## config.mk

```make
export PLATFORM = asap7
export DESIGN_NAME = cphase_stream_stage
export DESIGN_NICKNAME = d
export VERILOG_FILES = /design/src/rtl/cphase_stream_stage_pkg.sv /design/src/rtl/ccmult_pipelined.sv /design/src/rtl/cphase_stream_stage_twiddle_rom.sv /design/src/rtl/cphase_stream_stage.sv
export SDC_FILE = /design/constraint.sdc
export NUM_CORES = 2
export LEC_CHECK = 0
export BUFFER_PORTS_ARGS = -buffer_cell BUFx3_ASAP7_75t_R
export CAP_MARGIN = 20
export CELL_PAD_IN_SITES_DETAIL_PLACEMENT = 2
export CELL_PAD_IN_SITES_GLOBAL_PLACEMENT = 2
export CORE_UTILIZATION = 44
export CORNER = TC
export CTS_BUF_LIST = BUFx2_ASAP7_75t_R BUFx4_ASAP7_75t_R BUFx8_ASAP7_75t_R
export DETAILED_ROUTE_END_ITERATION = 10
export PLACE_DENSITY_LB_ADDON = 0.1
export REMOVE_ABC_BUFFERS = 1
export SLEW_MARGIN = 20
export SYNTH_ARGS = -nofsm -noshare
export SYNTH_HDL_FRONTEND = slang
export SYNTH_SLANG_ARGS = --single-unit
```

## constraint.sdc

```tcl
# times in ps, capacitances in fF
create_clock -name clk -period 1170 [get_ports clk]
set_input_delay 58.5 -clock clk [delete_from_list [all_inputs] [get_ports clk]]
set_output_delay 58.5 -clock clk [all_outputs]
set_load 10 [all_outputs]
```

## src/rtl/cphase_stream_stage_pkg.sv

```systemverilog
// Shared definitions for the controlled-phase streaming stage.
// Holds the fixed-point format, the complex sample type, the FSM encodings
// and the twiddle table used by the ROM.
package cphase_stream_stage_pkg;

    // Fixed-point format: Q(TOTAL_WIDTH-FRAC_WIDTH).FRAC_WIDTH, signed.
    localparam int TOTAL_WIDTH = 16;
    localparam int FRAC_WIDTH  = 12;
    localparam int MULT_WIDTH  = 2 * TOTAL_WIDTH;
    localparam int FP_ONE      = 1 << FRAC_WIDTH;

    typedef struct packed {
        logic signed [TOTAL_WIDTH-1:0] re;
        logic signed [TOTAL_WIDTH-1:0] im;
    } cplx_t;

    localparam logic [1:0] ST_IDLE  = 2'd0;
    localparam logic [1:0] ST_LOAD  = 2'd1;
    localparam logic [1:0] ST_RUN   = 2'd2;
    localparam logic [1:0] ST_DRAIN = 2'd3;

    function automatic cplx_t mk_cplx(input int re, input int im);
        cplx_t c;
        c.re = TOTAL_WIDTH'(re);
        c.im = TOTAL_WIDTH'(im);
        return c;
    endfunction

    function automatic logic k_legal(input logic [3:0] k, input int k_max);
        return (k != 4'd0) && (int'(k) <= k_max);
    endfunction

    // (cos, sin)(2*pi/2^k) rounded to nearest; constants assume FRAC_WIDTH = 12.
    // Index 0 and anything past the table is the identity.
    function automatic cplx_t twiddle_lut(input logic [3:0] k);
        case (k)
            4'd1:    return mk_cplx(-4096,    0);
            4'd2:    return mk_cplx(    0, 4096);
            4'd3:    return mk_cplx( 2896, 2896);
            4'd4:    return mk_cplx( 3784, 1567);
            4'd5:    return mk_cplx( 4017,  799);
            4'd6:    return mk_cplx( 4076,  401);
            4'd7:    return mk_cplx( 4091,  201);
            4'd8:    return mk_cplx( 4095,  101);
            default: return mk_cplx(FP_ONE,   0);
        endcase
    endfunction

endpackage

```

## src/rtl/ccmult_pipelined.sv

```systemverilog
// Fixed-point complex multiplier, 4-cycle latency, no stall.
// Ports: clk, rst_n (async low), a_re/a_im and b_re/b_im operands,
// p_re/p_im = (a*b) >>> FRAC_WIDTH truncated to TOTAL_WIDTH.
module ccmult_pipelined
    import cphase_stream_stage_pkg::*;
(
    input  logic                          clk,
    input  logic                          rst_n,
    input  logic signed [TOTAL_WIDTH-1:0] a_re,
    input  logic signed [TOTAL_WIDTH-1:0] a_im,
    input  logic signed [TOTAL_WIDTH-1:0] b_re,
    input  logic signed [TOTAL_WIDTH-1:0] b_im,
    output logic signed [TOTAL_WIDTH-1:0] p_re,
    output logic signed [TOTAL_WIDTH-1:0] p_im
);
    logic signed [MULT_WIDTH-1:0] rr, ii, ri, ir;
    logic signed [MULT_WIDTH:0]   s_re, s_im, sh_re, sh_im;

    always_ff @(posedge clk or negedge rst_n) begin
        if (!rst_n) begin
            rr <= '0; ii <= '0; ri <= '0; ir <= '0;
            s_re <= '0; s_im <= '0; sh_re <= '0; sh_im <= '0;
            p_re <= '0; p_im <= '0;
        end else begin
            rr    <= MULT_WIDTH'(a_re) * MULT_WIDTH'(b_re);
            ii    <= MULT_WIDTH'(a_im) * MULT_WIDTH'(b_im);
            ri    <= MULT_WIDTH'(a_re) * MULT_WIDTH'(b_im);
            ir    <= MULT_WIDTH'(a_im) * MULT_WIDTH'(b_re);
            s_re  <= (MULT_WIDTH+1)'(rr) - (MULT_WIDTH+1)'(ii);
            s_im  <= (MULT_WIDTH+1)'(ri) + (MULT_WIDTH+1)'(ir);
            // Arithmetic shift: multiplying by FP_ONE returns the input exactly.
            sh_re <= s_re >>> FRAC_WIDTH;
            sh_im <= s_im >>> FRAC_WIDTH;
            p_re  <= TOTAL_WIDTH'(sh_re);
            p_im  <= TOTAL_WIDTH'(sh_im);
        end
    end
endmodule

```

## src/rtl/cphase_stream_stage_twiddle_rom.sv

```systemverilog
// Twiddle ROM for the controlled-phase stage: K_MAX+1 entries, registered
// output. Ports: clk, rst (sync high), en (load), k (phase index), tw (value).
// k = 0 or k > K_MAX reads as the identity (FP_ONE, 0).
module cphase_twiddle_rom
    import cphase_stream_stage_pkg::*;
#(
    parameter int K_MAX = 8
) (
    input  logic       clk,
    input  logic       rst,
    input  logic       en,
    input  logic [3:0] k,
    output cplx_t      tw
);
    always_ff @(posedge clk) begin
        if (rst)
            tw <= mk_cplx(FP_ONE, 0);
        else if (en)
            tw <= k_legal(k, K_MAX) ? twiddle_lut(k) : mk_cplx(FP_ONE, 0);
    end
endmodule

```

## src/rtl/cphase_stream_stage.sv

```systemverilog
// Streaming controlled-phase stage of the QFT datapath.
// Takes one gate config (ctrl, tgt, k), then 2^N_QUBITS amplitudes in index
// order; amplitudes with both ctrl and tgt bits set are rotated by
// exp(+i*2*pi/2^k), the rest pass through a multiply by 1.0.
// Ports: cfg_* config handshake + cfg_err pulse, in_* amplitude stream,
// out_* result stream (idx/last tagged), busy (not IDLE).
module cphase_stream_stage
    import cphase_stream_stage_pkg::*;
#(
    parameter int N_QUBITS   = 4,
    parameter int K_MAX      = 8,
    parameter int FIFO_DEPTH = 8
) (
    input  logic                          clk,
    input  logic                          rst,
    input  logic                          cfg_valid,
    output logic                          cfg_ready,
    input  logic [$clog2(N_QUBITS)-1:0]   cfg_ctrl,
    input  logic [$clog2(N_QUBITS)-1:0]   cfg_tgt,
    input  logic [3:0]                    cfg_k,
    output logic                          cfg_err,
    input  logic                          in_valid,
    output logic                          in_ready,
    input  logic signed [TOTAL_WIDTH-1:0] in_re,
    input  logic signed [TOTAL_WIDTH-1:0] in_im,
    output logic                          out_valid,
    input  logic                          out_ready,
    output logic signed [TOTAL_WIDTH-1:0] out_re,
    output logic signed [TOTAL_WIDTH-1:0] out_im,
    output logic [N_QUBITS-1:0]           out_idx,
    output logic                          out_last,
    output logic                          busy
);
    localparam int IW     = N_QUBITS;
    localparam int QW     = $clog2(N_QUBITS);
    localparam int STAGES = 5;   // operand register + 4 multiplier stages
    localparam int AW     = $clog2(FIFO_DEPTH);
    localparam int CW     = $clog2(FIFO_DEPTH + 1);

    typedef struct packed {
        logic          last;
        logic [IW-1:0] idx;
        cplx_t         d;
    } entry_t;

    logic [1:0]    state;
    logic [QW-1:0] ctrl_q, tgt_q;
    logic [3:0]    k_q;
    logic [IW-1:0] idx_q;
    cplx_t         tw, a_q, b_q, prod;

    logic              in_fire, push, pop;
    logic [STAGES:1]   vld_pipe, last_pipe;
    logic [STAGES:1][IW-1:0] idx_pipe;
    logic [2:0]        inflight;
    logic [CW:0]       credit_used;

    entry_t        mem [FIFO_DEPTH];
    logic [AW-1:0] wr_ptr, rd_ptr;
    logic [CW-1:0] count;

    function automatic logic [AW-1:0] ptr_next(input logic [AW-1:0] p);
        return (p == AW'(FIFO_DEPTH - 1)) ? '0 : p + 1'b1;
    endfunction

    // Handshake outputs are masked while rst is high so nothing is
    // offered or accepted before the state has actually cleared.
    assign inflight    = 3'($countones(vld_pipe));
    assign credit_used = (CW+1)'(count) + (CW+1)'(inflight);
    assign cfg_ready   = !rst && (state == ST_IDLE);
    assign busy        = !rst && (state != ST_IDLE);
    assign in_ready    = !rst && (state == ST_RUN) && (credit_used < (CW+1)'(FIFO_DEPTH));
    assign in_fire     = in_valid && in_ready;
    assign out_valid   = !rst && (count != '0);
    assign push        = vld_pipe[STAGES];
    assign pop         = out_valid && out_ready;

    always_ff @(posedge clk) begin
        if (rst) begin
            state   <= ST_IDLE;
            ctrl_q  <= '0;
            tgt_q   <= '0;
            k_q     <= '0;
            idx_q   <= '0;
            cfg_err <= 1'b0;
        end else begin
            cfg_err <= 1'b0;
            case (state)
                ST_IDLE: if (cfg_valid) begin
                    ctrl_q  <= cfg_ctrl;
                    tgt_q   <= cfg_tgt;
                    k_q     <= cfg_k;
                    // Registered so the pulse lands in the LOAD cycle.
                    cfg_err <= !k_legal(cfg_k, K_MAX);
                    state   <= ST_LOAD;
                end
                ST_LOAD: begin
                    idx_q <= '0;
                    state <= ST_RUN;
                end
                ST_RUN: if (in_fire) begin
                    idx_q <= idx_q + 1'b1;
                    if (idx_q == '1) state <= ST_DRAIN;
                end
                default: if (inflight == 3'd0 && count == '0) state <= ST_IDLE;
            endcase
        end
    end

    // The ROM's output register doubles as the twiddle register, loaded in LOAD.
    cphase_twiddle_rom #(.K_MAX(K_MAX)) u_rom (
        .clk (clk),
        .rst (rst),
        .en  (state == ST_LOAD),
        .k   (k_q),
        .tw  (tw)
    );

    // Operand stage; data registers free-run, vld_pipe qualifies them.
    always_ff @(posedge clk) begin
        if (rst) begin
            a_q       <= '0;
            b_q       <= mk_cplx(FP_ONE, 0);
            vld_pipe  <= '0;
            last_pipe <= '0;
            idx_pipe  <= '0;
        end else begin
            a_q       <= '{re: in_re, im: in_im};
            b_q       <= (idx_q[ctrl_q] && idx_q[tgt_q]) ? tw : mk_cplx(FP_ONE, 0);
            vld_pipe  <= {vld_pipe[STAGES-1:1], in_fire};
            last_pipe <= {last_pipe[STAGES-1:1], idx_q == '1};
            idx_pipe  <= {idx_pipe[STAGES-1:1], idx_q};
        end
    end

    ccmult_pipelined u_mult (
        .clk   (clk),
        .rst_n (~rst),
        .a_re  (a_q.re),
        .a_im  (a_q.im),
        .b_re  (b_q.re),
        .b_im  (b_q.im),
        .p_re  (prod.re),
        .p_im  (prod.im)
    );

    // Output FIFO. The credit rule keeps count + inflight <= FIFO_DEPTH,
    // so the multiplier output can always be written.
    always_ff @(posedge clk) begin
        if (push) mem[wr_ptr] <= '{last: last_pipe[STAGES], idx: idx_pipe[STAGES], d: prod};
    end

    always_ff @(posedge clk) begin
        if (rst) begin
            wr_ptr <= '0;
            rd_ptr <= '0;
            count  <= '0;
        end else begin
            if (push) wr_ptr <= ptr_next(wr_ptr);
            if (pop)  rd_ptr <= ptr_next(rd_ptr);
            case ({push, pop})
                2'b10:   count <= count + 1'b1;
                2'b01:   count <= count - 1'b1;
                default: count <= count;
            endcase
        end
    end

    no_overflow: assert property (@(posedge clk) disable iff (rst)
        !(push && !pop && count == CW'(FIFO_DEPTH)));

    // Outputs read as zero when empty; stable while stalled since rd_ptr holds.
    assign out_re   = out_valid ? mem[rd_ptr].d.re : '0;
    assign out_im   = out_valid ? mem[rd_ptr].d.im : '0;
    assign out_idx  = out_valid ? mem[rd_ptr].idx  : '0;
    assign out_last = out_valid && mem[rd_ptr].last;
endmodule

```

# Word-level counts from Yosys, hierarchy flattened
# Memories as Yosys holds them, arrays and structs flattened. A register that Yosys moved wholly into a read port is not among the register bits.
# Cells that the tools add are included.
[word_totals]
regBits = 383
ram_bits = 296
romBits = 464
out_inout_bits = 42
wordCells = 121
memories = 2
[classes]
n_addsub = 12
mul = 4
order_cmp = 5
eq_ne = 10
n_mux = 24
bitwise = 3
n_reduce_logical = 29
[memory_table]
columns = ["name", "words", "word_bits", "rd", "rd_clocked_by_memory_dff", "wr", "line", "source"]
rows = [
  ["(no name shown)", 16, 29, 1, 1, 0, "cphase_stream_stage_pkg.sv:36", "case (k)"],
  ["mem", 8, 37, 1, 1, 1, "cphase_stream_stage.sv:58", "entry_t mem [FIFO_DEPTH];"],
]
[ops]
columns = ["cell", "n"]
rows = [
  ["multiplier 16 x 16 -> 28 bit", 4],
  ["2-to-1 mux 16 bit", 2],
  ["2-to-1 mux 32 bit", 1],
  ["adder 28 bit", 1],
  ["subtractor 28 bit", 1],
  ["2-to-1 mux 4 bit", 4],
  ["one-hot mux 4 bit (2 select lines)", 2],
  ["nonzero test 4 bit", 4],
  ["logical AND 1 bit", 12],
  ["2-to-1 mux 3 bit", 4],
  ["adder 4 x 1 -> 4 bit (second input constant)", 2],
  ["less-or-equal comparator 4 bit (second input constant)", 2],
  ["2-to-1 mux 2 bit", 4],
  ["adder 3 x 1 -> 3 bit (second input constant)", 2],
  ["== test 3 bit (second input constant)", 2],
  ["less-than comparator 2 x 3 -> 1 bit (second input constant)", 2],
  ["one-hot mux 2 bit (3 select lines)", 1],
  ["nonzero test 2 bit", 3],
  ["adder 4 x 3 -> 5 bit", 1],
  ["less-than comparator 5 x 4 -> 1 bit (second input constant)", 1],
  ["adder 1 x 1 -> 2 bit", 2],
  ["binary-select mux 1 bit (select 2 bit)", 2],
  ["== test 2 x 1 -> 1 bit (second input constant)", 2],
  ["== test 2 bit (second input constant)", 2],
  ["other kinds (16)", 24],
]

# Depth between registers and ports, before layout
[depth]
word_depth = 9
ltp_mapped = 33

# By module
# From an unflattened synthesis, not the netlist that was laid out.
[unflattened]
cells_unflattened = 7509
hier_area_um2 = 893.944
[modules_own_cells]
columns = ["mod", "n_inst", "cells_each", "area_per_inst_um2"]
rows = [
  ["ccmult_pipelined", 1, 5329, 615.728],
  ["cphase_stream_stage", 1, 2034, 260.370],
  ["cphase_twiddle_rom", 1, 146, 17.846],
]

# Least setup slack after synthesis
# OpenSTA, ideal clock, no wires.
[synth_timing]
path_kind = "reg2reg"
startpoint = "register a_q[2] in the netlist's numbering"
endpoint = "register u_mult.ir[26]"
t_arrival_ps = 1045.3
required_ps = 1151.1
setup_slack_ps = 105.9
path_stages_with_launch = 29
n_path_buf = 4
period_less_slack_ps = 1064.1
cell_sequence = "DFFHQNx1 > BUFx3 > BUFx2 > BUFx2 > BUFx2 > NOR2x1 > FAx1 > XNOR2x2 > XOR2x2 > FAx1 > INVx1 > FAx1 > OR2x2 > AND4x1 > OA31x2 > OR2x2 > FAx1 > INVx1 > MAJx2 > AO21x1 > AO21x1 > AO221x1 > AND5x1 > OR4x1 > OA211x2 > OR2x2 > MAJx2 > MAJx2 > XOR2x2"
[synth_via]
elab_chain_cells = 1
[synth_lines]
columns = ["element", "line", "source"]
rows = [
  ["start, declared", "cphase_stream_stage.sv:50", "cplx_t tw, a_q, b_q, prod;"],
  ["start signal, assigned", "cphase_stream_stage.sv:128", "a_q <= '{re: in_re, im: in_im};"],
  ["multiplier 16 x 16 -> 28 bit", "ccmult_pipelined.sv:28", "ir <= MULT_WIDTH'(a_im) * MULT_WIDTH'(b_re);"],
  ["end signal, assigned", "ccmult_pipelined.sv:28", ""],
  ["end, declared", "ccmult_pipelined.sv:16", "logic signed [MULT_WIDTH-1:0] rr, ii, ri, ir;"],
]
# Every way passes these cells.
# A chain may end at the register's enable or synchronous reset.

# Worst setup path after layout
[layout_timing]
startpoint = "register b_q[1] in the netlist's numbering"
endpoint = "register u_mult.ii[26]"
[layout_via]
elab_chain_cells = 1
[layout_lines]
columns = ["element", "line", "source"]
rows = [
  ["start, declared", "cphase_stream_stage.sv:50", ""],
  ["start signal, assigned", "cphase_stream_stage.sv:123", "b_q <= mk_cplx(FP_ONE, 0);"],
  ["start signal, assigned", "cphase_stream_stage.sv:129", "b_q <= (idx_q[ctrl_q] && idx_q[tgt_q]) ? tw : mk_cplx(FP_ONE, 0);"],
  ["multiplier 16 x 16 -> 28 bit", "ccmult_pipelined.sv:26", "ii <= MULT_WIDTH'(a_im) * MULT_WIDTH'(b_im);"],
  ["end signal, assigned", "ccmult_pipelined.sv:26", ""],
  ["end, declared", "ccmult_pipelined.sv:16", ""],
]
# Every way passes these cells.

==> impl_results.html <==
<table>
<tr><th>Metric</th><th>Value</th></tr>
<tr><th colspan="2">Global routing</th></tr>
<tr><td>Largest net degree at the start of global routing</td><td>125</td></tr>
<tr><td>Remaining global-route overflow</td><td>0</td></tr>
<tr><td>Global-route total usage across every layer</td><td>12.0%</td></tr>
<tr><td>Vias in the first global route</td><td>54,500</td></tr>
<tr><td>Global-route wire length before repair</td><td>31,700 um</td></tr>
<tr><th colspan="2">Timing</th></tr>
<tr><td>RSZ-0062 raised after global routing</td><td>false</td></tr>
<tr><td>Maximum clock rate</td><td>919 MHz</td></tr>
<tr><td>Relative slew slack</td><td>26.1%</td></tr>
<tr><td>Count of pins over their slew limit</td><td>0</td></tr>
<tr><td>Clock period minus final worst setup slack</td><td>1089 ps</td></tr>
<tr><td>Max Clock Skew</td><td>7.64 ps</td></tr>
<tr><td>Actual transition at the worst max-transition pin</td><td>237 ps</td></tr>
<tr><td>Final critical-path share of the clock period</td><td>93.0%</td></tr>
<tr><td>Total negative setup slack</td><td>0 ps</td></tr>
<tr><td>Final-report setup violation count</td><td>0</td></tr>
<tr><td>Final Hold Fails</td><td>0</td></tr>
<tr><th colspan="2">Synthesis</th></tr>
<tr><td>Post-synth design cell area</td><td>852 um2</td></tr>
<tr><td>Cells after synthesis</td><td>6,872</td></tr>
<tr><td>Synth Register Bits</td><td>666</td></tr>
<tr><td>Warnings from Yosys</td><td>1</td></tr>
<tr><td>Number of unique standard cell types used by synthesis</td><td>46</td></tr>
<tr><td>Per-instance average area after synthesis</td><td>0.124 um2</td></tr>
<tr><td>Share of synthesized flip-flops with an asynchronous set or reset</td><td>31.2%</td></tr>
<tr><td>Part of the Yosys area used for sequential elements</td><td>24.9%</td></tr>
<tr><td>Commonest register cell after synthesis</td><td>DFFHQNx1</td></tr>
<tr><th colspan="2">Floorplan</th></tr>
<tr><td>Effective utilization at floorplan</td><td>44.3%</td></tr>
<tr><td>Die height</td><td>46.0 um</td></tr>
<tr><td>Number of standard-cell rows in the floorplan</td><td>162</td></tr>
<tr><td>Number of top-level design ports</td><td>87</td></tr>
<tr><td>Placeable Area</td><td>1920 um2</td></tr>
<tr><td>DIE WIDTH</td><td>46.0 um</td></tr>
<tr><td>Die Outline Area</td><td>2120 um2</td></tr>
<tr><th colspan="2">Finish</th></tr>
<tr><td>Fillcell total</td><td>12,700</td></tr>
<tr><td>Commonest cells after routing, fill and taps aside</td><td>INVx1 (1,415), NOR2x1 (830), FAx1 (733)</td></tr>
<tr><td>Share of layout cells above drive strength 1</td><td>31.8%</td></tr>
<tr><td>Post-synthesis to final-layout area growth</td><td>5.27%</td></tr>
<tr><td>Number of cells in the finished layout apart from fillers</td><td>7,558</td></tr>
<tr><td>Final net count</td><td>7,856</td></tr>
<tr><td>Most common library cell in the layout ignoring fill and taps</td><td>INVx1</td></tr>
<tr><td>Number of antenna repair diodes</td><td>0</td></tr>
<tr><td>Post-Route Utilization</td><td>46.7%</td></tr>
<tr><th colspan="2">CTS</th></tr>
<tr><td>Clock latency reported for the late side of the worst-skew pair</td><td>102 ps</td></tr>
<tr><td>Clock net sink count</td><td>666</td></tr>
<tr><td>CTS Root Cell</td><td>BUFx8</td></tr>
<tr><td>Cts bufs inserted</td><td>88</td></tr>
<tr><td>Clock buffer depth</td><td>3</td></tr>
<tr><td># Post-CTS Setup Buffers</td><td>0</td></tr>
<tr><td>Maximum level of the CTS H-tree</td><td>3</td></tr>
<tr><td>Register clock-pin slew on the reported worst setup and hold paths</td><td>17 ps</td></tr>
<tr><td>CTS tree</td><td>done</td></tr>
<tr><th colspan="2">Critical path</th></tr>
<tr><td>Number of stages on the worst setup path</td><td>24</td></tr>
<tr><td>Sequence of cells on the critical path</td><td>BUFx3 -&gt; NOR2x1 -&gt; FAx1 -&gt; INVx1 -&gt; FAx1 -&gt; OR3x1 -&gt; INVx1 -&gt; FAx1 -&gt; XOR2x2 -&gt; FAx1 -&gt; INVx1 -&gt; FAx1 -&gt; MAJx2 -&gt; AO21x1 -&gt; AO211x2 -&gt; AO221x1 -&gt; AO31x2 -&gt; AO211x2 -&gt; OA211x2 -&gt; MAJx2 -&gt; MAJx2 -&gt; MAJx2 -&gt; MAJx2 -&gt; XOR2x2</td></tr>
<tr><td>Worst reg2reg setup slack</td><td>81 ps</td></tr>
<tr><td>Setup crit start kind</td><td>register</td></tr>
<tr><td>Worst reg2reg path depth</td><td>24</td></tr>
<tr><td>Required time of the worst setup path</td><td>1250 ps</td></tr>
<tr><td>Largest stage delay on the critical path</td><td>102 ps</td></tr>
<tr><td>Worst path buffer plus inverter count</td><td>4</td></tr>
<tr><td>Cell family contributing the most delay on the critical path</td><td>adder cells</td></tr>
<tr><td>Startpoint of the worst-slack reg-to-reg timing path</td><td>b_q[1]$_SDFF_PP0_</td></tr>
<tr><td>Worst Path Class, Setup</td><td>reg2reg</td></tr>
<tr><td>Highest fanout seen on the critical path</td><td>20</td></tr>
<tr><td>CP max-delay cell</td><td>DFFHQNx2</td></tr>
<tr><td>Endpoint arrival time on the critical path</td><td>1168 ps</td></tr>
<tr><td>Reg-to-reg critical path endpoint</td><td>u_mult.ii[26]$_DFF_PP0_</td></tr>
<tr><td>Element type at the critical path end</td><td>register</td></tr>
<tr><th colspan="2">Hold path</th></tr>
<tr><td>Endpoint with the worst hold slack</td><td>a_q[18]$_SDFF_PP0_</td></tr>
<tr><td>Worst hold path depth</td><td>4</td></tr>
<tr><td>Type of the most critical hold path</td><td>in2reg</td></tr>
<tr><td>Startpoint of the tightest hold check path</td><td>in_re[2]</td></tr>
<tr><th colspan="2">Routing</th></tr>
<tr><td># DRC</td><td>0</td></tr>
<tr><td>Average wire length per cell after detail routing</td><td>2.76 um</td></tr>
<tr><td>Detailed-route wire length</td><td>20,900 um</td></tr>
<tr><td>Detail-routed via count per cell</td><td>7.24</td></tr>
<tr><td>Pre-antenna DRT Iters</td><td>4</td></tr>
<tr><td>Number of vias after detailed routing</td><td>54,700</td></tr>
<tr><td>Count of antenna-violating nets left after detailed routing</td><td>0</td></tr>
<tr><td>DR iter-0 viols</td><td>1,174</td></tr>
<tr><th colspan="2">Pwr</th></tr>
<tr><td>Leakage power total</td><td>860 nW</td></tr>
<tr><td>Fraction of power spent switching nets</td><td>31.4%</td></tr>
<tr><td>Reg power frac</td><td>40.4%</td></tr>
<tr><td>Cell internal power dissipation</td><td>1.19 mW</td></tr>
<tr><td>Logic pwr share</td><td>23.8%</td></tr>
<tr><td>Clk network pwr share</td><td>35.9%</td></tr>
<tr><td>PnR Total Power</td><td>1.73 mW</td></tr>
<tr><td>Power density over cell area</td><td>1930 nW/um2</td></tr>
<tr><td>Power dissipated by switching net loads</td><td>544 uW</td></tr>
<tr><td>Worst IR Drop VDD</td><td>0.00137 V</td></tr>
<tr><th colspan="2">Job</th></tr>
<tr><td>Max-cap viol count</td><td>0</td></tr>
<tr><th colspan="2">Status</th></tr>
<tr><td>Status</td><td>finished clean</td></tr>
<tr><th colspan="2">Placement</th></tr>
<tr><td>Count of buffers inserted at the top-level ports</td><td>86</td></tr>
<tr><td>Placed cells</td><td>7,289</td></tr>
<tr><td>Half-perimeter wire length of the detailed placement result</td><td>16,200 um</td></tr>
<tr><td>Final estimated routing congestion in global placement</td><td>0.585</td></tr>
</table>
==> through the flow <==
stage               hold slack [ps]  area, um2  setup WS, ps
floorplan                      46.6        831         -91.6
global placement               46.7        864           122
detailed placement             47.3        864          94.6
CTS                            1.43        896          88.1
global route                   3.23        897          43.8
finish                         15.6        897          81.4
==> synth_stat cells, drive strengths merged (25+ instances only) <==
| library cell | number | area share (%) |
|---|---|---|
| DFFHQN | 458 | 16 |
| OR3 | 154 | 1.6 |
| BUF | 410 | 3.5 |
| XOR2 | 233 | 4.4 |
| NAND2 | 331 | 3.4 |
| INV | 1416 | 7.3 |
| OR2 | 184 | 1.9 |
| AOI21 | 196 | 2.7 |
| XNOR2 | 414 | 7.8 |
| OA211 | 189 | 2.6 |
| OA21 | 203 | 2.4 |
| OAI22 | 29 | 0.50 |
| OR4 | 25 | 0.30 |
| DFFASRHQN | 208 | 9.3 |
| MAJ | 186 | 2.9 |
| FA | 733 | 18 |
| NOR2 | 832 | 8.6 |
| AND3 | 133 | 1.4 |
| AND2 | 321 | 3.3 |
| AO21 | 85 | 0.87 |
==> state kept, by name (all words and copies together) (netlist names), 20 cells and up, named ones only <==
| signal | count |
|---|---|
| a_q | 32 |
| mem | 296 |
| u_mult.rr | 28 |
| b_q | 24 |
| u_mult.ir | 28 |
| u_mult.ii | 28 |
| u_rom.tw | 24 |
| u_mult.ri | 28 |
| idx_pipe | 20 |
==> repair_timing <==
| item | 4_1_cts | 5_1_grt |
|---|---|---|
| resized for setup | 0 | 0 |
| endpoints found under the hold margin | 43 | 0 |
| hold buffers | 101 | 0 |
==> power groups by stage <==
stage / Clock [mW] / Combinational, mW / Sequential (mW)
2_1_floorplan: 0 / 0.316 / 0.740
3_3_place_gp: 0 / 0.398 / 0.716
3_5_place_dp: 0 / 0.401 / 0.716
4_1_cts: 0.632 / 0.407 / 0.699
5_1_grt: 0.659 / 0.429 / 0.701
6_report: 0.621 / 0.411 / 0.699
==> worst max path at each step <==
stage                  startpoint                      end  slack [ps]
3_3_place_gp   b_q[18]$_SDFF_PP0_  u_mult.ir[26]$_DFF_PP0_         122
2_1_floorplan            register               out_idx[0]         -92
4_1_cts         b_q[1]$_SDFF_PP0_  u_mult.ii[26]$_DFF_PP0_          88
3_5_place_dp    b_q[1]$_SDFF_PP0_  u_mult.ii[26]$_DFF_PP0_          95
5_1_grt         b_q[1]$_SDFF_PP0_  u_mult.ii[26]$_DFF_PP0_          44
6_report        b_q[1]$_SDFF_PP0_  u_mult.ii[26]$_DFF_PP0_          81
==> metal layers <==
layer / wire length, um / GRT usage, % / vias up
M7: 0 / 0 / -
M6: 0 / 0 / 0
M5: 307 / 1.52 / 0
M4: 1080 / 1.48 / 219
M3: 11500 / 27.6 / 1838
M2: 8050 / 27.3 / 33300
M1: - / - / 19300
==> area by class of cell <==
cell class | count | area, um2 | area share [%]
inverter | 1416 | 62.0 | 6.91
clock buffer | 137 | 21.5 | 2.39
tap | 406 | 11.8 | 1.32
clock inverter | 27 | 2.51 | 0.279
timing repair buffer | 319 | 29.7 | 3.31
multi-input combinational | 4379 | 548 | 61.1
sequential | 666 | 213 | 23.7
tie | 208 | 9.10 | 1.01
==> worst reg2reg max path: cells and delay by family (launching register included) <==
family,cells,stage delay [ps]
compound gates,6,178
xor+xnor,2,80
fa+ha+maj,10,479
buf+inv,4,127
flops,1,102
simple gates,2,103
==> kinds of logic after synthesis <==
logic type,after synthesis,share of synthesized area [%]
buffers and inverters,1826,10.8
DFF,666,24.9
AOI/OAI and AO/OA,806,10.9
adders and majority gates,919,20.4
and+or+nand+nor,2007,20.7
xor gates and xnor gates,647,12.2
other,1,0.00513
Power figures use the tool's default switching activity.
